[config.mk]
export PLATFORM = asap7
export DESIGN_NAME = regfile_write_arbiter
export DESIGN_NICKNAME = d
export VERILOG_FILES = /design/src/rtl/regfile_write_arbiter.sv
export SDC_FILE = /design/constraint.sdc
export NUM_CORES = 1
export LEC_CHECK = 0
export BUFFER_PORTS_ARGS = -buffer_cell BUFx2_ASAP7_75t_R
export CORE_MARGIN = 2
export CORE_UTILIZATION = 53
export CORNER = BC
export DETAILED_ROUTE_END_ITERATION = 7
export HOLD_SLACK_MARGIN = 2.0
export PLACE_DENSITY_LB_ADDON = 0.2
export SETUP_SLACK_MARGIN = 5.0
export SLEW_MARGIN = 20
export SYNTH_ARGS = -nofsm -noshare
export SYNTH_HDL_FRONTEND = slang
export SYNTH_SLANG_ARGS = --single-unit
[constraint.sdc]
# times in ps, capacitances in fF
create_clock -name clock -period 190 [get_ports clock]
set_input_delay 19 -clock clock [delete_from_list [all_inputs] [get_ports clock]]
set_output_delay 19 -clock clock [all_outputs]
set_load 3 [all_outputs]
[src/rtl/regfile_write_arbiter.sv]
// Two-port writeback arbiter for the RegisterFile write port: per-port FIFOs, round-robin drain,
// combinational read-after-write hazard flag. Optional macro ZERO_REG_EN makes register 0 hardwired zero.
module regfile_write_arbiter #(
  parameter int DATA_WIDTH = 16,
  parameter int ADDR_WIDTH = 3,
  parameter int FIFO_DEPTH = 2
) (
  input  logic                  clock,
  input  logic                  reset_n,
  input  logic                  req0Valid,
  output logic                  req0Ready,
  input  logic [ADDR_WIDTH-1:0] req0Addr,
  input  logic [DATA_WIDTH-1:0] req0Data,
  input  logic                  req1Valid,
  output logic                  req1Ready,
  input  logic [ADDR_WIDTH-1:0] req1Addr,
  input  logic [DATA_WIDTH-1:0] req1Data,
  output logic [ADDR_WIDTH-1:0] writeReg,
  output logic [DATA_WIDTH-1:0] writeFile,
  output logic                  regWrite,
  input  logic [ADDR_WIDTH-1:0] readReg1,
  input  logic [ADDR_WIDTH-1:0] readReg2,
  output logic                  hazard
);

  localparam int NPORTS = 2;
  localparam int PTR_W  = $clog2(FIFO_DEPTH);
  localparam logic [PTR_W:0] PTR_ONE = 1;

  logic [NPORTS-1:0]                 req_valid;
  logic [NPORTS-1:0]                 req_ready;
  logic [NPORTS-1:0]                 push;
  logic [NPORTS-1:0]                 pop;
  logic [NPORTS-1:0]                 not_empty;
  logic [NPORTS-1:0]                 fifo_hit;
  logic [NPORTS-1:0][ADDR_WIDTH-1:0] req_addr;
  logic [NPORTS-1:0][DATA_WIDTH-1:0] req_data;
  logic [NPORTS-1:0][ADDR_WIDTH-1:0] head_addr;
  logic [NPORTS-1:0][DATA_WIDTH-1:0] head_data;

  logic                  last_grant_q, last_grant_d;
  logic                  reg_write_q, reg_write_d;
  logic [ADDR_WIDTH-1:0] write_reg_q, write_reg_d;
  logic [DATA_WIDTH-1:0] write_file_q, write_file_d;
  logic                  grant_valid;
  logic                  grant;
  logic                  commit;
  logic [ADDR_WIDTH-1:0] grant_addr;
  logic [DATA_WIDTH-1:0] grant_data;

  assign req_valid = {req1Valid, req0Valid};
  assign req_addr  = {req1Addr, req0Addr};
  assign req_data  = {req1Data, req0Data};
  assign req0Ready = req_ready[0];
  assign req1Ready = req_ready[1];

  // A hardwired-zero register can never be the target of a pending write.
  function automatic logic addr_hits(input logic [ADDR_WIDTH-1:0] a,
                                     input logic [ADDR_WIDTH-1:0] r1,
                                     input logic [ADDR_WIDTH-1:0] r2);
`ifdef ZERO_REG_EN
    return (a != '0) && ((a == r1) || (a == r2));
`else
    return (a == r1) || (a == r2);
`endif
  endfunction

  generate
    for (genvar gi = 0; gi < NPORTS; gi++) begin : g_fifo
      logic [ADDR_WIDTH-1:0] mem_addr [FIFO_DEPTH];
      logic [DATA_WIDTH-1:0] mem_data [FIFO_DEPTH];
      logic [PTR_W:0]        wr_ptr_q, wr_ptr_d;
      logic [PTR_W:0]        rd_ptr_q, rd_ptr_d;
      logic [PTR_W:0]        count;
      logic [PTR_W:0]        offset;
      logic                  full;
      logic                  hit;

      assign count          = wr_ptr_q - rd_ptr_q;
      assign full           = (wr_ptr_q[PTR_W] != rd_ptr_q[PTR_W]) &&
                              (wr_ptr_q[PTR_W-1:0] == rd_ptr_q[PTR_W-1:0]);
      assign not_empty[gi]  = (wr_ptr_q != rd_ptr_q);
      // Ready depends only on fullness: a same-cycle pop never frees a slot for the push.
      assign req_ready[gi]  = !full;
      assign push[gi]       = req_valid[gi] && !full;
      assign wr_ptr_d       = push[gi] ? wr_ptr_q + PTR_ONE : wr_ptr_q;
      assign rd_ptr_d       = pop[gi]  ? rd_ptr_q + PTR_ONE : rd_ptr_q;
      assign head_addr[gi]  = mem_addr[rd_ptr_q[PTR_W-1:0]];
      assign head_data[gi]  = mem_data[rd_ptr_q[PTR_W-1:0]];
      assign fifo_hit[gi]   = hit;

      always_ff @(posedge clock or negedge reset_n) begin
        if (!reset_n) begin
          wr_ptr_q <= '0;
          rd_ptr_q <= '0;
        end else begin
          wr_ptr_q <= wr_ptr_d;
          rd_ptr_q <= rd_ptr_d;
        end
      end

      always_ff @(posedge clock) begin
        if (push[gi]) begin
          mem_addr[wr_ptr_q[PTR_W-1:0]] <= req_addr[gi];
          mem_data[wr_ptr_q[PTR_W-1:0]] <= req_data[gi];
        end
      end

      // An entry is live when its distance from the read pointer is below the occupancy.
      always_comb begin
        hit    = 1'b0;
        offset = '0;
        for (int i = 0; i < FIFO_DEPTH; i++) begin
          offset = {1'b0, PTR_W'(i) - rd_ptr_q[PTR_W-1:0]};
          if ((offset < count) && addr_hits(mem_addr[i], readReg1, readReg2)) begin
            hit = 1'b1;
          end
        end
      end
    end
  endgenerate

  always_comb begin
    grant_valid = |not_empty;
    grant       = 1'b0;
    if (not_empty[0] && not_empty[1]) begin
      grant = ~last_grant_q;
    end else if (not_empty[1]) begin
      grant = 1'b1;
    end
    pop = '0;
    if (grant_valid) begin
      pop[grant] = 1'b1;
    end
  end

  assign grant_addr = head_addr[grant];
  assign grant_data = head_data[grant];

`ifdef ZERO_REG_EN
  assign commit = grant_valid && (grant_addr != '0);
`else
  assign commit = grant_valid;
`endif

  always_comb begin
    last_grant_d = grant_valid ? grant : last_grant_q;
    reg_write_d  = commit;
    write_reg_d  = commit ? grant_addr : write_reg_q;
    write_file_d = commit ? grant_data : write_file_q;
  end

  always_ff @(posedge clock or negedge reset_n) begin
    if (!reset_n) begin
      last_grant_q <= 1'b1;
      reg_write_q  <= 1'b0;
      write_reg_q  <= '0;
      write_file_q <= '0;
    end else begin
      last_grant_q <= last_grant_d;
      reg_write_q  <= reg_write_d;
      write_reg_q  <= write_reg_d;
      write_file_q <= write_file_d;
    end
  end

  assign regWrite  = reg_write_q;
  assign writeReg  = write_reg_q;
  assign writeFile = write_file_q;
  assign hazard    = (|fifo_hit) || (reg_write_q && addr_hits(write_reg_q, readReg1, readReg2));

endmodule

[asap7_excerpts/config.mk]
# Some lines of asap7/config.mk
# A value set with ?= is a default, which the design's own settings replace.
export DONT_USE_CELLS          = *x1p*_ASAP7* *xp*_ASAP7*
export DONT_USE_CELLS          += SDF* ICG*
export MIN_ROUTING_LAYER       ?= M2
export MIN_CLK_ROUTING_LAYER   ?= M4
export MAX_ROUTING_LAYER       ?= M7
[asap7_excerpts/tech.lef]
# Some lines of asap7/lef/asap7_tech_1x_201209.lef
LAYER M1
  TYPE ROUTING ;
  DIRECTION VERTICAL ;
  PITCH 0.036 ;
  WIDTH 0.018 ;
END M1
LAYER M2
  TYPE ROUTING ;
  DIRECTION HORIZONTAL ;
  WIDTH 0.018 ;
  PITCH 0.045 0.036 ;
END M2
LAYER M3
  TYPE ROUTING ;
  DIRECTION VERTICAL ;
  PITCH 0.036 ;
  WIDTH 0.018 ;
END M3
LAYER M4
  TYPE ROUTING ;
  DIRECTION HORIZONTAL ;
  PITCH 0.048 ;
  WIDTH 0.024 ;
END M4
LAYER M5
  TYPE ROUTING ;
  DIRECTION VERTICAL ;
  PITCH 0.048 ;
  WIDTH 0.024 ;
END M5
LAYER M6
  TYPE ROUTING ;
  DIRECTION HORIZONTAL ;
  PITCH 0.064 ;
  WIDTH 0.032 ;
END M6
LAYER M7
  TYPE ROUTING ;
  DIRECTION VERTICAL ;
  PITCH 0.064 ;
  WIDTH 0.032 ;
  TYPE ROUTING ;
  DIRECTION VERTICAL ;
END M7
# Some lines of asap7/lef/asap7sc7p5t_28_R_1x_220121a.lef
SITE asap7sc7p5t
  CLASS CORE ;
  SIZE 0.054 BY 0.270 ;
END asap7sc7p5t
[asap7_excerpts/setRC.tcl]
# Some lines of asap7/setRC.tcl
# Resistance in kohm and capacitance in fF, per um of wire. Final timing uses extracted values instead.
set_layer_rc -layer M2 -resistance 4.62311E-02 -capacitance 1.84542E-01
set_layer_rc -layer M3 -resistance 3.63251E-02 -capacitance 1.53955E-01
set_layer_rc -layer M4 -resistance 2.03083E-02 -capacitance 1.89434E-01
set_layer_rc -layer M5 -resistance 1.93005E-02 -capacitance 1.71593E-01
set_layer_rc -layer M6 -resistance 1.18619E-02 -capacitance 1.76146E-01
set_layer_rc -layer M7 -resistance 1.25311E-02 -capacitance 1.47030E-01
set_wire_rc -signal -resistance 3.23151E-02 -capacitance 1.73323E-01
set_wire_rc -clock -resistance 5.13971E-02 -capacitance 1.44549E-01
[asap7_excerpts/cells.lib]
/* An excerpt, not the whole library; the values are those that the flow read. Cells: for some kinds
   of gate, the type with the most total area after synthesis of run 1. It also covers part of the
   worst setup path after layout of run 1. Some of that path's arcs have their delay table, with
   only the index points near the path's slews and loads. Of an arc's conditions, only those that
   set its delay on the path are kept. Further tables are examples, with their first few index
   points only. All files have the units and conditions of the first. Other cells, attributes and
   tables are omitted. */
/* asap7/lib/NLDM/asap7sc7p5t_AO_RVT_FF_nldm_211120.lib.gz */
library (asap7sc7p5t_AO_RVT_FF_nldm_211120) {
  delay_model : table_lookup;
  capacitive_load_unit (1,ff);
  leakage_power_unit : "1pW";
  time_unit : "1ps";
  voltage_unit : "1V";
  nom_temperature : 0;
  nom_voltage : 0.77;
  operating_conditions (PVT_0P77V_0C) {
    process : 1;
    temperature : 0;
    voltage : 0.77;
  }
  cell (AO21x1_ASAP7_75t_R) {
    area : 0.08748;
    leakage_power () {
      value : 82.0151;
    }
    pin (Y) {
      direction : output;
      function : "(A1 * A2) + (B)";
    }
    pin (A1) {
      direction : input;
      capacitance : 0.620008;
    }
    pin (A2) {
      direction : input;
      capacitance : 0.634173;
    }
    pin (B) {
      direction : input;
      capacitance : 0.634463;
    }
  }
}
/* asap7/lib/NLDM/asap7sc7p5t_INVBUF_RVT_FF_nldm_220122.lib.gz */
library (asap7sc7p5t_INVBUF_RVT_FF_nldm_211120) {
  lu_table_template (delay_template_7x7_x1) {
    variable_1 : input_net_transition;
    variable_2 : total_output_net_capacitance;
  }
  cell (BUFx3_ASAP7_75t_R) {
    area : 0.08748;
    pin (Y) {
      direction : output;
      function : "A";
      timing () {
        related_pin : "A";
        timing_sense : positive_unate;
        timing_type : combinational;
        cell_fall (delay_template_7x7_x1) {
          index_1 ("10, 20");
          index_2 ("1.44, 2.88, 5.76");
          values ( \
            "13.7892, 15.4008, 18.1104", \
            "16.8735, 18.4813, 21.196" \
          );
        }
      }
    }
    pin (A) {
      direction : input;
      capacitance : 0.693513;
    }
  }
  cell (INVx1_ASAP7_75t_R) {
    area : 0.04374;
    leakage_power () {
      value : 32.6162;
    }
    pin (Y) {
      direction : output;
      function : "!A";
    }
    pin (A) {
      direction : input;
      capacitance : 0.683716;
    }
  }
}
/* asap7/lib/NLDM/asap7sc7p5t_OA_RVT_FF_nldm_211120.lib.gz */
library (asap7sc7p5t_OA_RVT_FF_nldm_211120) {
  lu_table_template (delay_template_7x7_x1) {
    variable_1 : input_net_transition;
    variable_2 : total_output_net_capacitance;
  }
  cell (OA211x2_ASAP7_75t_R) {
    area : 0.11664;
    pin (Y) {
      direction : output;
      function : "(A1 * B * C) + (A2 * B * C)";
      timing () {
        related_pin : "B";
        timing_sense : positive_unate;
        timing_type : combinational;
        when : "(A1 * A2 * C)";
        cell_fall (delay_template_7x7_x1) {
          index_1 ("5, 10");
          index_2 ("1.44, 2.88, 5.76");
          values ( \
            "25.5709, 28.4498, 33.0229", \
            "27.1545, 30.0301, 34.6137" \
          );
        }
      }
    }
    pin (A1) {
      direction : input;
      capacitance : 0.541166;
    }
    pin (A2) {
      direction : input;
      capacitance : 0.570419;
    }
    pin (B) {
      direction : input;
      capacitance : 0.437017;
    }
    pin (C) {
      direction : input;
      capacitance : 0.447261;
    }
  }
}
/* asap7/lib/NLDM/asap7sc7p5t_SIMPLE_RVT_FF_nldm_211120.lib.gz */
library (asap7sc7p5t_SIMPLE_RVT_FF_nldm_250407) {
  lu_table_template (delay_template_7x7) {
    variable_1 : input_net_transition;
    variable_2 : total_output_net_capacitance;
  }
  cell (NOR2x1_ASAP7_75t_R) {
    area : 0.08748;
    cell_leakage_power : 45.8729;
    leakage_power () {
      value : 45.8729;
    }
    pin (Y) {
      direction : output;
      function : "(!A * !B)";
    }
    pin (A) {
      direction : input;
      capacitance : 1.08944;
    }
    pin (B) {
      direction : input;
      capacitance : 1.10419;
    }
  }
  cell (OR3x1_ASAP7_75t_R) {
    area : 0.08748;
    pin (Y) {
      direction : output;
      function : "(A) + (B) + (C)";
      timing () {
        related_pin : "A";
        timing_sense : positive_unate;
        timing_type : combinational;
        cell_fall (delay_template_7x7) {
          index_1 ("10, 20");
          index_2 ("0.72, 1.44");
          values ( \
            "19.2306, 21.7854", \
            "22.079, 24.6317" \
          );
        }
      }
    }
    pin (A) {
      direction : input;
      capacitance : 0.653695;
    }
    pin (B) {
      direction : input;
      capacitance : 0.613187;
    }
    pin (C) {
      direction : input;
      capacitance : 0.646268;
    }
  }
  cell (XNOR2x2_ASAP7_75t_R) {
    area : 0.16038;
    cell_leakage_power : 154.365;
    leakage_power () {
      value : 154.365;
    }
    pin (Y) {
      direction : output;
      function : "(A * B) + (!A * !B)";
      timing () {
        related_pin : "B";
        timing_sense : negative_unate;
        timing_type : combinational;
        when : "!A";
        cell_fall (delay_template_7x7) {
          index_1 ("20, 40, 80");
          index_2 ("2.88, 5.76");
          values ( \
            "30.2613, 34.5213", \
            "32.8804, 37.1038", \
            "36.5606, 40.8017" \
          );
        }
      }
    }
    pin (A) {
      direction : input;
      capacitance : 1.08224;
    }
    pin (B) {
      direction : input;
      capacitance : 1.01434;
    }
  }
}
/* asap7/lib/NLDM/asap7sc7p5t_SEQ_RVT_FF_nldm_220123.lib */
library (asap7sc7p5t_SEQ_RVT_FF_nldm_220123) {
  lu_table_template (delay_template_7x7) {
    variable_1 : input_net_transition;
    variable_2 : total_output_net_capacitance;
  }
  power_lut_template (passive_power_template_7x1) {
    variable_1 : input_transition_time;
  }
  cell (DFFASRHQNx1_ASAP7_75t_R) {
    area : 0.37908;
    pin (QN) {
      direction : output;
      function : "IQN";
      timing () {
        related_pin : "CLK";
        timing_sense : non_unate;
        timing_type : rising_edge;
        cell_rise (delay_template_7x7) {
          index_1 ("20, 40");
          index_2 ("1.44, 2.88, 5.76");
          values ( \
            "44.7092, 50.5411, 60.2201", \
            "48.6359, 54.4694, 64.1477" \
          );
        }
      }
    }
    pin (CLK) {
      direction : input;
      capacitance : 0.503152;
    }
    pin (D) {
      direction : input;
      capacitance : 0.623429;
    }
    pin (RESETN) {
      direction : input;
      capacitance : 0.802909;
    }
    pin (SETN) {
      direction : input;
      capacitance : 1.16446;
    }
    ff (IQN,IQNN) {
      clear : "!SETN";
      clocked_on : "CLK";
      next_state : "!D";
      preset : "!RESETN";
    }
  }
  cell (DFFHQNx1_ASAP7_75t_R) {
    area : 0.2916;
    leakage_power () {
      value : 150.698;
    }
    pin (QN) {
      direction : output;
      function : "IQN";
    }
    pin (CLK) {
      direction : input;
      capacitance : 0.52201;
      internal_power () {
        when : "(!D * !QN)";
        fall_power (passive_power_template_7x1) {
          index_1 ("5, 10, 20");
          values ( \
            "0.729938, 0.724046, 0.718802" \
          );
        }
      }
    }
    pin (D) {
      direction : input;
      capacitance : 0.62135;
    }
    ff (IQN,IQNN) {
      clocked_on : "CLK";
      next_state : "!D";
    }
  }
}
# == Use of the excerpt's cells after synthesis of run 1 ==
# synth_cells_by_type
cell,n,total_area_um2
DFFHQNx1,76,22.162
DFFASRHQNx1,29,10.993
AO21x1,78,6.823
XNOR2x2,27,4.330
NOR2x1,38,3.324
INVx1,65,2.843
BUFx3,7,0.612
OR3x1,7,0.612
OA211x2,1,0.117
types not in the excerpt (20),185,20.602
all cells,513,72.419

# == Slew, load and delay along the final worst setup path of run 1 ==
# Loads are pin plus wire capacitance. Wire resistance can move a delay away from a plain table lookup.
# layout_launch
path_kind,flip-flop to output port
launch_clk_at_ps,50.0
# layout_arcs
cell,pins,edge_in_out,input_wire_delay_ps,in_slew_ps,load_fF,cell_delay_ps
DFFASRHQNx1,CLK -> QN,rise -> rise,0.0,21.2,2.56,49.3
XNOR2x2,B -> Y,rise -> fall,0.5,25.8,4.43,33.0
OR3x1,A -> Y,fall -> fall,0.6,17.1,0.60,20.8
OA211x2,B -> Y,fall -> fall,0.0,8.0,1.09,25.8
OR4x1,A -> Y,fall -> fall,0.2,10.2,0.77,23.0
BUFx3,A -> Y,fall -> fall,0.1,10.0,3.38,15.7
# layout_path_end
arrival_time_ps,219.3
required_time_ps,171.0
slack_ps,-48.3

==> results of run 1 <==
[per-layer routing]
layer | vias up | wire, µm | global-route usage, %
M7 | - | 0 | 0
M6 | 0 | 0 | 0
M5 | 0 | 55 | 2.362
M4 | 50 | 164 | 2.559
M3 | 313 | 851 | 16.28
M2 | 2935 | 574 | 15.74
M1 | 2082 | - | -
[worst max-delay path, cell delays in order, from the launching register on]
cell,delay (ps)
DFFASRHQNx1_ASAP7_75t_R,49
XNOR2x2_ASAP7_75t_R,33
OR3x1_ASAP7_75t_R,21
OA211x2_ASAP7_75t_R,26
OR4x1_ASAP7_75t_R,23
BUFx3_ASAP7_75t_R,16
[cell type report]
class	count	area share, %
sequential	105	35.13
tie	29	1.344
timing repair buffer	205	18.98
clock inverter	3	0.2008
clock buffer	13	1.498
tap	84	2.595
inverter	65	3.012
multi-input combinational	314	37.24
[registers in the layout, summed over array words and instances, names as in the netlist]
register         count
g_fifo.mem_data     64
last_grant_q         1
writeReg             3
g_fifo.mem_addr     12
g_fifo.wr_ptr_q      4
writeFile           16
g_fifo.rd_ptr_q      4
regWrite             1
[per-stage QoR]
step | instance area [µm²] | utilization [%] | hold WS (ps)
after floorplan | 74.08 | - | -6.792
after global placement | 81.02 | 61.54 | 35.60
after detailed placement | 81.02 | 61.54 | 35.72
after CTS | 89.43 | 67.93 | 2.113
after global routing | 94.39 | 71.69 | 1.903
final | 94.39 | 71.69 | 3.453
[synthesized netlist by cell type]
cell                     count
NAND2x2_ASAP7_75t_R          1
AND2x4_ASAP7_75t_R           4
OR2x2_ASAP7_75t_R            1
OAI22x1_ASAP7_75t_R         19
NOR2x1_ASAP7_75t_R          38
XOR2x2_ASAP7_75t_R          13
AOI21x1_ASAP7_75t_R          1
AO221x1_ASAP7_75t_R         19
BUFx6f_ASAP7_75t_R           3
OA211x2_ASAP7_75t_R          1
AND3x1_ASAP7_75t_R          24
XNOR2x1_ASAP7_75t_R          3
DFFASRHQNx1_ASAP7_75t_R     29
AO21x2_ASAP7_75t_R           1
BUFx3_ASAP7_75t_R            7
BUFx4f_ASAP7_75t_R           6
NAND2x1_ASAP7_75t_R         26
INVx1_ASAP7_75t_R           65
XNOR2x2_ASAP7_75t_R         27
AOI211x1_ASAP7_75t_R         1
BUFx2_ASAP7_75t_R           14
OA21x2_ASAP7_75t_R          25
TIEHIx1_ASAP7_75t_R          1
XOR2x1_ASAP7_75t_R           1
OR3x1_ASAP7_75t_R            7
AND2x2_ASAP7_75t_R          21
OR4x1_ASAP7_75t_R            1
AO21x1_ASAP7_75t_R          78
DFFHQNx1_ASAP7_75t_R        76
[final timing paths]
| check | startpoint | to | cells past startpoint |
|---|---|---|---|
| min in group asynchronous | reset_n | last_grant_q | 5 |
| max | g_fifo[1].rd_ptr_q[1] | hazard | 5 |
| max reg2reg | g_fifo[0].wr_ptr_q[1] | writeFile[15] | 7 |
| min | req1Addr[0] | g_fifo[1].mem_addr[0][0] | 4 |
| min reg2reg | g_fifo[1].mem_data[0][14] | g_fifo[1].mem_data[0][14] | 2 |
| max in group asynchronous | reset_n | g_fifo[0].rd_ptr_q[0] | 5 |
[where the power goes]
part	internal, mW	switching (mW)
Clock	0.182	0.269
Sequential	1.64	0.384
Combinational	2.13	1.66
Total	3.95	2.32
[kinds of logic after synthesis]
group	count (synthesis)	share of synthesized area [%]
AND/OR/NAND/NOR	123	15.28
XOR/XNOR	44	9.825
buffers and inverters	95	7.751
other	1	0.06040
AO/OA/AOI/OAI	145	21.30
flip-flops	105	45.78
[timing repair]
action,4_1_cts,5_1_grt
pin swaps,4,34
endpoints found under the setup margin,22,73
gates resized for setup,10,43
setup buffers,4,16
cloned,2,7
hold buffers,83,3
hold endpoints to repair,106,3
==> out/results.env, run 1 <==
FINAL.SETUP.TNS_PS=-359.0
SYNTH_SEQUENTIAL_AREA_RATIO_PCT=45.78
SYNTH_LARGEST_TYPE_AREA_FRACTION_PCT=30.60
FINAL_NETS=777
CRITICAL_PATH_PEAK_FANOUT=5
DP_WORST_SETUP_SLACK_PS=3.419
AREA_GROWTH_PCT=30.34
TRITONCTS='built'
SYNTH.AREA.TOP_CELLS='DFFHQNx1_ASAP7_75t_R (31%), DFFASRHQNx1_ASAP7_75t_R (15%), AO21x1_ASAP7_75t_R (9.4%)'
CTS.SINKS=105
WORST_CASE_HEADROOM_TO_THE_MAX_SLEW_LIMIT_PCT=67.42
FP-ROW-COUNT=42
CTS_INSERTED_BUFFERS=9
GRT_REMAINING_OVERFLOW=0
WORST_CLOCK_SKEW_PS=4.887
SYNTHESIS.INSTANCES=513
MIN_PATH_TYPE='in -> reg'
CTS_BUFFER_DEPTH=2
PIN_COUNT=71
INITIAL_UTILIZATION_PCT=55.01
POST_SYN_AREA_UM2=72.42
STARTPOINT_TYPE='flip-flop'
WORST-R2R-SETUP-SLACK_PS=-12
MOSTFREQUENTLAYOUTCELL='BUFx2_ASAP7_75t_R'
VIAS=5380
TRANSITION_TIME_AT_THE_PIN_WITH_THE_LEAST_SLEW_MARGIN_PS=104.3
CLK-INSERTION-DELAY-LATE_PS=51
TOTAL_POWER_mW=6.262
CTS_ROOT_BUFFER='BUFx4_ASAP7_75t_R'
TIMING.FINAL.WS_SETUP_PS=-48.32
DPL.HPWL_MM=1.119
ROUTED_WIRELENGTH_MM=1.646
DRT-INITIAL-DRC-COUNT=154
POSTSYNTHAREAPERCELL_UM2=0.1412
MULTI_INPUT_COMB_AREA_UM2=35.15
DRC=0
DIE_W_UM=15.69
FINAL_PERIOD_MINUS_WORST_SETUP_SLACK_PS=238.3
YOSYS_WARNING_TOTAL=1
FLOORPLAN.CORE_AREA_UM2=131.7
FINALWEIGHTEDCONGESTION=0.5397
CRIT_PATH_KIND='reg -> out'
ANT_NETS=0
RSZ0062_AT_GRT='true'
SYNTH_TOP_AREA_CELL='DFFHQNx1_ASAP7_75t_R'
TIMING_MAX_TRANSITION_VIOLATIONS_FINAL=0
PLACED_INSTANCES=688
RUN_STATUS='finished, violations left'
CELLPOWERDENSITY_nW_PER_UM2=66340
POWER.STATIC_LEAKAGE_nW=55.63
MOSTFREQUENTLAYOUTCELLS='BUFx2_ASAP7_75t_R (156), AO21x1_ASAP7_75t_R (78), DFFHQNx1_ASAP7_75t_R (76), INVx1_ASAP7_75t_R (67)'
FLOORPLAN.DIE_AREA_UM2=246.1
SYNTH-SEQ-CELLS=105
FMAXACHIEVABLE_MHz=4196
WORST-ENDPOINT-REQUIRED_PS=171
SEQCELLAREA_UM2=33.15
MAXIMUM_NUMBER_OF_PINS_ON_ONE_NET_BEFORE_GLOBAL_ROUTE_REPAIR=29
SETUP_VIOL_COUNT_FINAL=43
WL_PER_CELL_UM=2.012
GLOBAL_ROUTE_USAGE_OVER_ALL_LAYERS_PCT=7.639
DRIVE_GT1_SHARE_PCT=45.64
SYNTH.LIB_CELLS_USED.DISTINCT=29
DETAILEDROUTE.FIRSTPASSITERATIONCOUNT=4
CTS.HTREE.LEVELS=3
CAP_VIOLATIONS=0
LAYOUT.CELLS.NON_FILLER=818
VIOLATIONS='setup timing'
GRT_PASS1_WL_MM=2.431
WORSTSETUPENDPOINTTYPE='output pin'
POST_DRT_VIA_CELL_RATIO=6.577
PORTBUFFERS=70
TIMING_HOLD_VIOLATIONS_FINAL=0
LAYOUT.FILLER_CELLS=638
LAYOUT_WORST_PATH_CYCLE_SHARE_PCT=125.4
FIRST_GLOBAL_VIAS=4903
PATH_CLK_SLEW_PS=22
WORST-ENDPOINT-ARRIVAL_PS=219
DIE_HEIGHT_UM=15.69
POWER.IR.VDD_WORST_uV=19020
COUNT_OF_ANTENNA_DIODES_IN_THE_LAYOUT=0
(Power assumes the default switching activity.)
==> run 2: changes to the inputs <==
--- a/config.mk
+++ b/config.mk
@@ -5,11 +5,13 @@
 export SDC_FILE = /design/constraint.sdc
 export NUM_CORES = 1
 export LEC_CHECK = 0
+export ABC_AREA = 1
 export BUFFER_PORTS_ARGS = -buffer_cell BUFx2_ASAP7_75t_R
 export CORE_MARGIN = 2
-export CORE_UTILIZATION = 53
+export CORE_UTILIZATION = 42
 export CORNER = BC
 export DETAILED_ROUTE_END_ITERATION = 7
+export GPL_ROUTABILITY_DRIVEN = 0
 export HOLD_SLACK_MARGIN = 2.0
 export PLACE_DENSITY_LB_ADDON = 0.2
 export SETUP_SLACK_MARGIN = 5.0
==> run 2 against run 1 <==
The flow still finishes with violations (setup timing); critical path depth up 2; first-iteration DRC count fell by 21%; synthesized area is 9.7% higher; final cell count rose by 15%; setup slack gained 12 ps; die area increased by 28%; global-route usage fell by 1.6 points; via count grew 2.5%; clock-buffer cell count grew 2; maximum frequency increased by 5.4%; core utilization is 12 points lower; critical path type unchanged; cell area rose by 16%.
==> out/results.env, run 2 <==
RUN_STATUS='finished, violations left'  # unchanged
VIOLATIONS='setup timing'  # unchanged
VIAS=5515  # was 5380
MAXIMUM_NUMBER_OF_PINS_ON_ONE_NET_BEFORE_GLOBAL_ROUTE_REPAIR=41  # was 29
CRITICAL_PATH.ENDPOINT='hazard'  # unchanged
SYNTH.LIB_CELLS_USED.DISTINCT=24  # was 29
ROUTED_WIRELENGTH_MM=1.632  # was 1.646 mm
DOMINANTREGCELLSYNTH='DFFHQNx1_ASAP7_75t_R'  # unchanged
DRIVE_GT1_SHARE_PCT=48.75  # was 45.64%
REG2REG_DEPTH=8  # was 7
FINAL_UTIL_PCT=59.22  # was 71.69%
CTS_INSERTED_BUFFERS=9  # unchanged
FIRST_GLOBAL_VIAS=5261  # was 4903
TIMING_HOLD_VIOLATIONS_FINAL=0  # unchanged
SETUP_VIOL_COUNT_FINAL=102  # was 43
NUMBER_OF_FLIP_FLOPS_UNDER_THE_LARGEST_REGISTER_NAME=64  # unchanged
SYNTH_SEQUENTIAL_AREA_RATIO_PCT=41.72  # was 45.78%
DPL.HPWL_MM=1.098  # was 1.119 mm
SYNTH.AREA.TOP_CELLS='DFFHQNx1_ASAP7_75t_R (28%), DFFASRHQNx1_ASAP7_75t_R (14%), NOR2x1_ASAP7_75t_R (14%)'  # was DFFHQNx1_ASAP7_75t_R (31%), DFFASRHQNx1_ASAP7_75t_R (15%), AO21x1_ASAP7_75t_R (9.4%)
LAYOUT.FILLER_CELLS=980  # was 638
DRC=0  # unchanged
SYNTH_LARGEST_TYPE_AREA_FRACTION_PCT=27.88  # was 30.60%
CTS.SINKS=105  # unchanged
POST_SYN_AREA_UM2=79.48  # was 72.42 µm²
GLOBAL_ROUTE_USAGE_OVER_ALL_LAYERS_PCT=6.042  # was 7.639%
TRANSITION_TIME_AT_THE_PIN_WITH_THE_LEAST_SLEW_MARGIN_PS=98.85  # was 104.3 ps
GRT_REMAINING_OVERFLOW=0  # unchanged
CTS.HTREE.LEVELS=3  # unchanged
YOSYS_WARNING_TOTAL=1  # unchanged
CTS_BUFFER_DEPTH=2  # unchanged
CAP_VIOLATIONS=0  # unchanged
POSTSYNTHAREAPERCELL_UM2=0.1336  # was 0.1412 µm²
CLK-INSERTION-DELAY-LATE_PS=51  # about the same
SYNTH_TOP_AREA_CELL='DFFHQNx1_ASAP7_75t_R'  # unchanged
MOST_FREQUENT_CELL_AFTER_SYNTHESIS='NOR2x1_ASAP7_75t_R'  # was AO21x1_ASAP7_75t_R
CTS_ROOT_BUFFER='BUFx4_ASAP7_75t_R'  # unchanged
DRT-INITIAL-DRC-COUNT=121  # was 154
MIN_PATH_TYPE='in -> reg'  # unchanged
MULTI_INPUT_COMB_AREA_UM2=45.78  # was 35.15 µm²
CRITICAL_PATH_PEAK_FANOUT=3  # was 5
PATH_CLK_SLEW_PS=23  # was 22 ps
MOSTFREQUENTLAYOUTCELLS='BUFx2_ASAP7_75t_R (164), AO21x1_ASAP7_75t_R (103), DFFHQNx1_ASAP7_75t_R (76), NOR2x1_ASAP7_75t_R (64), NOR2x2_ASAP7_75t_R (63)'  # was BUFx2_ASAP7_75t_R (156), AO21x1_ASAP7_75t_R (78), DFFHQNx1_ASAP7_75t_R (76), INVx1_ASAP7_75t_R (67)
SYNTHESIS.INSTANCES=595  # was 513
TIMING.FINAL.WS_SETUP_PS=-36.03  # was -48.32 ps
WORST-R2R-SETUP-SLACK_PS=-17  # was -12 ps
ANT_NETS=0  # unchanged
DETAILEDROUTE.FIRSTPASSITERATIONCOUNT=3  # was 4
TRITONCTS='built'  # unchanged
WORST_CASE_HEADROOM_TO_THE_MAX_SLEW_LIMIT_PCT=69.11  # was 67.42%
LEADING_POST_SYNTHESIS_CELLS_BY_INSTANCE_COUNT='NOR2x1_ASAP7_75t_R (125), AO21x1_ASAP7_75t_R (103), DFFHQNx1_ASAP7_75t_R (76), NAND2x1_ASAP7_75t_R (64), INVx1_ASAP7_75t_R (62)'  # was AO21x1_ASAP7_75t_R (78), DFFHQNx1_ASAP7_75t_R (76), INVx1_ASAP7_75t_R (65), NOR2x1_ASAP7_75t_R (38), DFFASRHQNx1_ASAP7_75t_R (29)
CRITPATHLAUNCH='g_fifo[1].wr_ptr_q[1]'  # was g_fifo[1].rd_ptr_q[1]
REGTOREGENDPOINT='g_fifo[0].wr_ptr_q[1]'  # was writeFile[15]
WORST-ENDPOINT-ARRIVAL_PS=207  # was 219 ps
SYNTH-SEQ-CELLS=105  # unchanged
WL_PER_CELL_UM=1.742  # was 2.012 µm
COUNT_OF_ANTENNA_DIODES_IN_THE_LAYOUT=0  # unchanged
GRT_PASS1_WL_MM=2.530  # was 2.431 mm
CRIT_PATH_KIND='reg -> out'  # unchanged
WORST_CLOCK_SKEW_PS=3.892  # was 4.887 ps
FINAL_PERIOD_MINUS_WORST_SETUP_SLACK_PS=226.0  # was 238.3 ps
FMAXACHIEVABLE_MHz=4424  # was 4196 MHz
FP-ROW-COUNT=50  # was 42
MOSTFREQUENTLAYOUTCELL='BUFx2_ASAP7_75t_R'  # unchanged
SEQCELLAREA_UM2=33.15  # unchanged
LAYOUT_WORST_PATH_CYCLE_SHARE_PCT=119.0  # was 125.4%
CRIT-REG2REG-LAUNCH='g_fifo[0].wr_ptr_q[0]'  # was g_fifo[0].wr_ptr_q[1]
AREA_GROWTH_PCT=37.42  # was 30.34%
DIE_W_UM=17.76  # was 15.69 µm
FINAL_NETS=880  # was 777
WORST-ENDPOINT-REQUIRED_PS=171  # about the same
INITIAL_UTILIZATION_PCT=43.09  # was 55.01%
FLOORPLAN.DIE_AREA_UM2=315.3  # was 246.1 µm²
PORTBUFFERS=70  # unchanged
STARTPOINT_TYPE='flip-flop'  # unchanged
RSZ0062_AT_GRT='true'  # unchanged
DIE_HEIGHT_UM=17.76  # was 15.69 µm
TIMING_MAX_TRANSITION_VIOLATIONS_FINAL=0  # unchanged
POST_DRT_VIA_CELL_RATIO=5.886  # was 6.577
ASYNC_SET_RESET_FLOP_SHARE_OUT_OF_SYNTHESIS_PCT=27.62  # unchanged
PIN_COUNT=71  # unchanged
WORSTSETUPENDPOINTTYPE='output pin'  # unchanged
FLOORPLAN.CORE_AREA_UM2=184.4  # was 131.7 µm²
run 2: cell count changes after synthesis, moves of 10 or more:
cell / delta
OA21x2_ASAP7_75t_R: -25
NAND2x1_ASAP7_75t_R: +38
XOR2x2_ASAP7_75t_R: +23
AO21x1_ASAP7_75t_R: +25
AND3x1_ASAP7_75t_R: -22
BUFx2_ASAP7_75t_R: +10
XNOR2x2_ASAP7_75t_R: -21
AO221x1_ASAP7_75t_R: -19
AND2x2_ASAP7_75t_R: -21
NOR2x1_ASAP7_75t_R: +87
OAI22x1_ASAP7_75t_R: -18
NAND3x1_ASAP7_75t_R: +28
run 2: layout make-up:
type / instances / share of cell area [%]
clock buffer: 15 / 2.283
timing repair buffer: 235 / 19.02
sequential: 105 / 30.36
inverter: 62 / 2.523
tie: 29 / 1.161
tap: 100 / 2.670
multi-input combinational: 390 / 41.92
clock inverter: 1 / 0.06675
run 2: logic make-up (layout without fill, tap and decap cells):
family | count (synthesis) | count (layout) | synth area share [%]
and+or+nand+nor | 225 | 225 | 27.77
other | 1 | 29 | 0.05504
AOI/OAI and AO/OA | 121 | 121 | 13.87
buffers and inverters | 99 | 313 | 7.668
xor gates and xnor gates | 44 | 44 | 8.916
DFF | 105 | 105 | 41.72
run 2: per-stage QoR:
step / worst slack, ps / instances / instance area, µm² / hold WS (ps) / setup TNS, ps
final: -36.03 / 937 / 109.2 / 3.874 / -745.7
after global routing: -45.26 / 937 / 109.2 / 1.947 / -1394
after CTS: -37.96 / 908 / 102.6 / 2.221 / -137.1
after detailed placement: -5.374 / 782 / 88.49 / 23.23 / -5.374
after global placement: -2.871 / 782 / 88.49 / 23.33 / -2.871
after floorplan: -1.063 / 623 / 81.50 / -6.792 / -15.37
run 2: critical path, cell delays in order (launching register included):
cell                     delay, ps
DFFASRHQNx1_ASAP7_75t_R         53
XOR2x2_ASAP7_75t_R              31
NAND2x1_ASAP7_75t_R             11
NAND2x1_ASAP7_75t_R              9
AOI21x1_ASAP7_75t_R             12
NOR2x1_ASAP7_75t_R              11
NAND3x1_ASAP7_75t_R             12
BUFx3_ASAP7_75t_R               16
run 2: layer usage:
metal  vias up  track usage [%]  routed length, µm
M1        2283                -                  -
M2        2990            13.28                655
M3         199            12.14                823
M4          43            1.897                103
M5           0            2.065                 49
M6           0                0                  0
M7           -                0                  0
run 2: worst min path at each step:
stage                 startpoint                   endpoint  slack [ps]  depth (start not counted)
finish              req1Data[10]  g_fifo[1].mem_data[1][10]           4                          4
global route        req1Data[11]  g_fifo[1].mem_data[1][11]           2                          4
CTS                 req1Data[13]  g_fifo[1].mem_data[1][13]           2                          4
detailed placement       reset_n                writeReg[0]          23                          1
global placement         reset_n                writeReg[0]          23                          1
floorplan                reset_n               last_grant_q          -7                          0
run 2: repair_timing:
action	in CTS	in global routing
setup buffers	20	9
cloned	7	11
setup endpoints to repair	23	105
hold buffers	84	10
hold endpoints to repair	88	11
resized for setup	69	87
pin swaps	21	41
Power of run 2 is left out: the tool's default activity adds up to more than one toggle a clock period on the data nets, which glitch-free logic cannot reach.
==> run 3: changes to the inputs <==
--- a/config.mk
+++ b/config.mk
@@ -5,10 +5,8 @@
 export SDC_FILE = /design/constraint.sdc
 export NUM_CORES = 1
 export LEC_CHECK = 0
-export ABC_AREA = 1
 export BUFFER_PORTS_ARGS = -buffer_cell BUFx2_ASAP7_75t_R
-export CORE_MARGIN = 2
-export CORE_UTILIZATION = 42
+export CORE_UTILIZATION = 45
 export CORNER = BC
 export DETAILED_ROUTE_END_ITERATION = 7
 export GPL_ROUTABILITY_DRIVEN = 0
==> run 3 against run 2 <==
The flow still finishes with violations (setup timing); register-to-register slack better by 5 ps; die area decreased by 32%; flip-flop and latch count stayed put; critical endpoint unchanged; largest cell class unchanged.
==> out/results.env, run 3 (same netlist as run 1, synthesis figures left out) <==
FLOORPLAN.CORE_AREA_UM2=156.9  # was 184.4 µm²
CTS.HTREE.LEVELS=3  # unchanged
RSZ0062_AT_GRT='true'  # unchanged
RUN_STATUS='finished, violations left'  # unchanged
PATH_CLK_SLEW_PS=23  # about the same
TIMING_MAX_TRANSITION_VIOLATIONS_FINAL=0  # unchanged
GR-MAX-USAGE-LAYER='M2'  # unchanged
WORST_CASE_HEADROOM_TO_THE_MAX_SLEW_LIMIT_PCT=68.59  # was 69.11%
SETUP_VIOL_COUNT_FINAL=60  # was 102
CRITICAL_PATH_PEAK_FANOUT=4  # was 3
POST_DRT_VIA_CELL_RATIO=6.415  # was 5.886
GLOBALROUTEM3UTIL_PCT=18.71  # was 12.14%
GRT_UTIL_M4_PCT=1.880  # was 1.897%
CTS_INSERTED_BUFFERS=9  # unchanged
CTS.SINKS=105  # unchanged
DETAILEDROUTE.FIRSTPASSITERATIONCOUNT=4  # was 3
DRT-INITIAL-DRC-COUNT=164  # was 121
FINAL_UTIL_PCT=61.49  # was 59.22%
AREA_GROWTH_PCT=33.26  # was 37.42%
VIAS=5350  # was 5515
WORST-R2R-SETUP-SLACK_PS=-12  # was -17 ps
DRC=0  # unchanged
SEQCELLAREA_UM2=33.15  # unchanged
MAXIMUM_NUMBER_OF_PINS_ON_ONE_NET_BEFORE_GLOBAL_ROUTE_REPAIR=29  # was 41
PIN_COUNT=71  # unchanged
FINAL_PERIOD_MINUS_WORST_SETUP_SLACK_PS=236.6  # was 226.0 ps
CRITPATHLAUNCH='g_fifo[1].wr_ptr_q[1]'  # unchanged
POWER.STATIC_LEAKAGE_nW=57.93
MOSTFREQUENTLAYOUTCELL='BUFx2_ASAP7_75t_R'  # unchanged
CAP_VIOLATIONS=0  # unchanged
NUMBER_OF_FLIP_FLOPS_UNDER_THE_LARGEST_REGISTER_NAME=64  # unchanged
MAX_STAGE_DELAY_PS=48  # was 53 ps
WORST-ENDPOINT-REQUIRED_PS=171  # about the same
GRT_USE_M2_PCT=19.02  # was 13.28%
CRIT_PATH_CELL_TRACE='XNOR2x2 > BUFx6f > NAND2x2 > OA211x2 > OR4x1 > BUFx3'  # was XOR2x2 > NAND2x1 > NAND2x1 > AOI21x1 > NOR2x1 > NAND3x1 > BUFx3
ANT_NETS=0  # unchanged
MULTI_INPUT_COMB_AREA_UM2=36.04  # was 45.78 µm²
REG2REG_DEPTH=7  # was 8
DRIVE_GT1_SHARE_PCT=47.04  # was 48.75%
PLACED_AREA_UM2=81.58  # was 88.49 µm²
CTS_ROOT_BUFFER='BUFx4_ASAP7_75t_R'  # unchanged
CLK-INSERTION-DELAY-LATE_PS=50  # was 51 ps
POSTLAYOUTCELLAREA_UM2=96.51  # was 109.2 µm²
GRT_PASS1_WL_MM=2.387  # was 2.530 mm
DP_WORST_SETUP_SLACK_PS=4.243  # was -5.374 ps
FINAL_NETS=785  # was 880
TRITONCTS='built'  # unchanged
TIMING.FINAL.WS_SETUP_PS=-46.62  # was -36.03 ps
DIE_W_UM=14.69  # was 17.76 µm
LAYOUT_WORST_PATH_CYCLE_SHARE_PCT=124.5  # was 119.0%
TRANSITION_TIME_AT_THE_PIN_WITH_THE_LEAST_SLEW_MARGIN_PS=100.5  # was 98.85 ps
INITIAL_UTILIZATION_PCT=46.14  # was 43.09%
CRIT-REG2REG-LAUNCH='g_fifo[0].rd_ptr_q[0]'  # was g_fifo[0].wr_ptr_q[0]
WL_PER_CELL_UM=1.916  # was 1.742 µm
DPL.HPWL_MM=1.039  # was 1.098 mm
FIRST_GLOBAL_VIAS=5061  # was 5261
REGTOREGENDPOINT='writeFile[0]'  # was g_fifo[0].wr_ptr_q[1]
VIOLATIONS='setup timing'  # unchanged
GRT_REMAINING_OVERFLOW=0  # unchanged
CRIT_PATH_KIND='reg -> out'  # unchanged
COUNT_OF_ANTENNA_DIODES_IN_THE_LAYOUT=0  # unchanged
CTS_BUFFER_DEPTH=2  # unchanged
TOTAL_POWER_mW=6.488
PORTBUFFERS=70  # unchanged
MIN_PATH_TYPE='in -> reg'  # unchanged
FP-ROW-COUNT=46  # was 50
CRITICAL_PATH.ENDPOINT='hazard'  # unchanged
FMAXACHIEVABLE_MHz=4226  # was 4424 MHz
WORST_CLOCK_SKEW_PS=3.233  # was 3.892 ps
GLOBAL_ROUTE_USAGE_OVER_ALL_LAYERS_PCT=8.795  # was 6.042%
ROUTED_WIRELENGTH_MM=1.598  # was 1.632 mm
CPMAXSTAGEDELAYCELL='DFFASRHQNx1_ASAP7_75t_R'  # unchanged
CELLPOWERDENSITY_nW_PER_UM2=67230
FLOORPLAN.DIE_AREA_UM2=215.6  # was 315.3 µm²
POWER.IR.VDD_WORST_uV=15190
MOSTFREQUENTLAYOUTCELLS='BUFx2_ASAP7_75t_R (152), AO21x1_ASAP7_75t_R (78), DFFHQNx1_ASAP7_75t_R (76), INVx1_ASAP7_75t_R (65)'  # was BUFx2_ASAP7_75t_R (164), AO21x1_ASAP7_75t_R (103), DFFHQNx1_ASAP7_75t_R (76), NOR2x1_ASAP7_75t_R (64), NOR2x2_ASAP7_75t_R (63)
TIMING_HOLD_VIOLATIONS_FINAL=0  # unchanged
STARTPOINT_TYPE='flip-flop'  # unchanged
WORSTSETUPENDPOINTTYPE='output pin'  # unchanged
LAYOUT.FILLER_CELLS=843  # was 980
DIE_HEIGHT_UM=14.69  # was 17.76 µm
WORST-ENDPOINT-ARRIVAL_PS=218  # was 207 ps
==> run 3: how the worst min path moves through the flow <==
stage	startpoint	end	slack, ps	cells past startpoint
after CTS	req1Data[11]	g_fifo[1].mem_data[0][11]	2	4
after floorplan	reset_n	last_grant_q	-7	0
after detailed placement	req0Data[4]	g_fifo[0].mem_data[1][4]	36	2
after global placement	req0Data[6]	g_fifo[0].mem_data[1][6]	36	2
after global routing	req1Data[0]	g_fifo[1].mem_data[1][0]	2	4
final	req1Addr[0]	g_fifo[1].mem_addr[0][0]	4	4
==> run 3: worst max-delay path: cells and delay by family, from the launching register on <==
family                    cells  cell delay [ps]
and+or+nand+nor               2               31
DFF                           1               48
buffers and inverters         2               30
AOI/OAI and AO/OA             1               30
xor gates and xnor gates      1               27
==> run 3: cell type report <==
class	count	share of cell area, %
Sequential cell	105	34.36
Timing Repair Buffer	208	18.90
Tap cell	92	2.780
Inverter	65	2.946
Multi-Input combinational cell	319	37.35
Clock buffer	14	2.191
Tie cell	29	1.314
Clock inverter	2	0.1662
==> run 3: where the power goes <==
| group | total [mW] | switching, mW | internal (mW) |
|---|---|---|---|
| sequential | 2.00 | 0.363 | 1.64 |
| combinational | 3.91 | 1.73 | 2.18 |
| clock | 0.578 | 0.283 | 0.296 |
==> run 3: repair_timing <==
action | 4_1_cts | 5_1_grt
setup buffers | 6 | 12
endpoints found under the hold margin | 106 | 3
pin swaps | 21 | 20
setup endpoints to repair | 22 | 74
hold buffers | 82 | 3
gates cloned | 1 | 13
gates resized for setup | 12 | 52
==> run 3: per-stage QoR <==
step                cells  TNS (ps)  hold WS, ps
floorplan             541         0       -6.792
global placement      701         0        35.64
detailed placement    701         0        35.83
CTS                   806    -133.8        2.181
global route          834    -669.1        1.960
finish                834    -374.2        3.731
==> run 3: layer usage <==
metal  part of all wire [%]  up-vias  routed length [µm]
M6                        0        0                   0
M7                        0        -                   0
M3                       51      258                 810
M2                       38     2946                 607
M5                      2.6        0                  42
M4                      8.6       44                 138
M1                        -     2102                   -
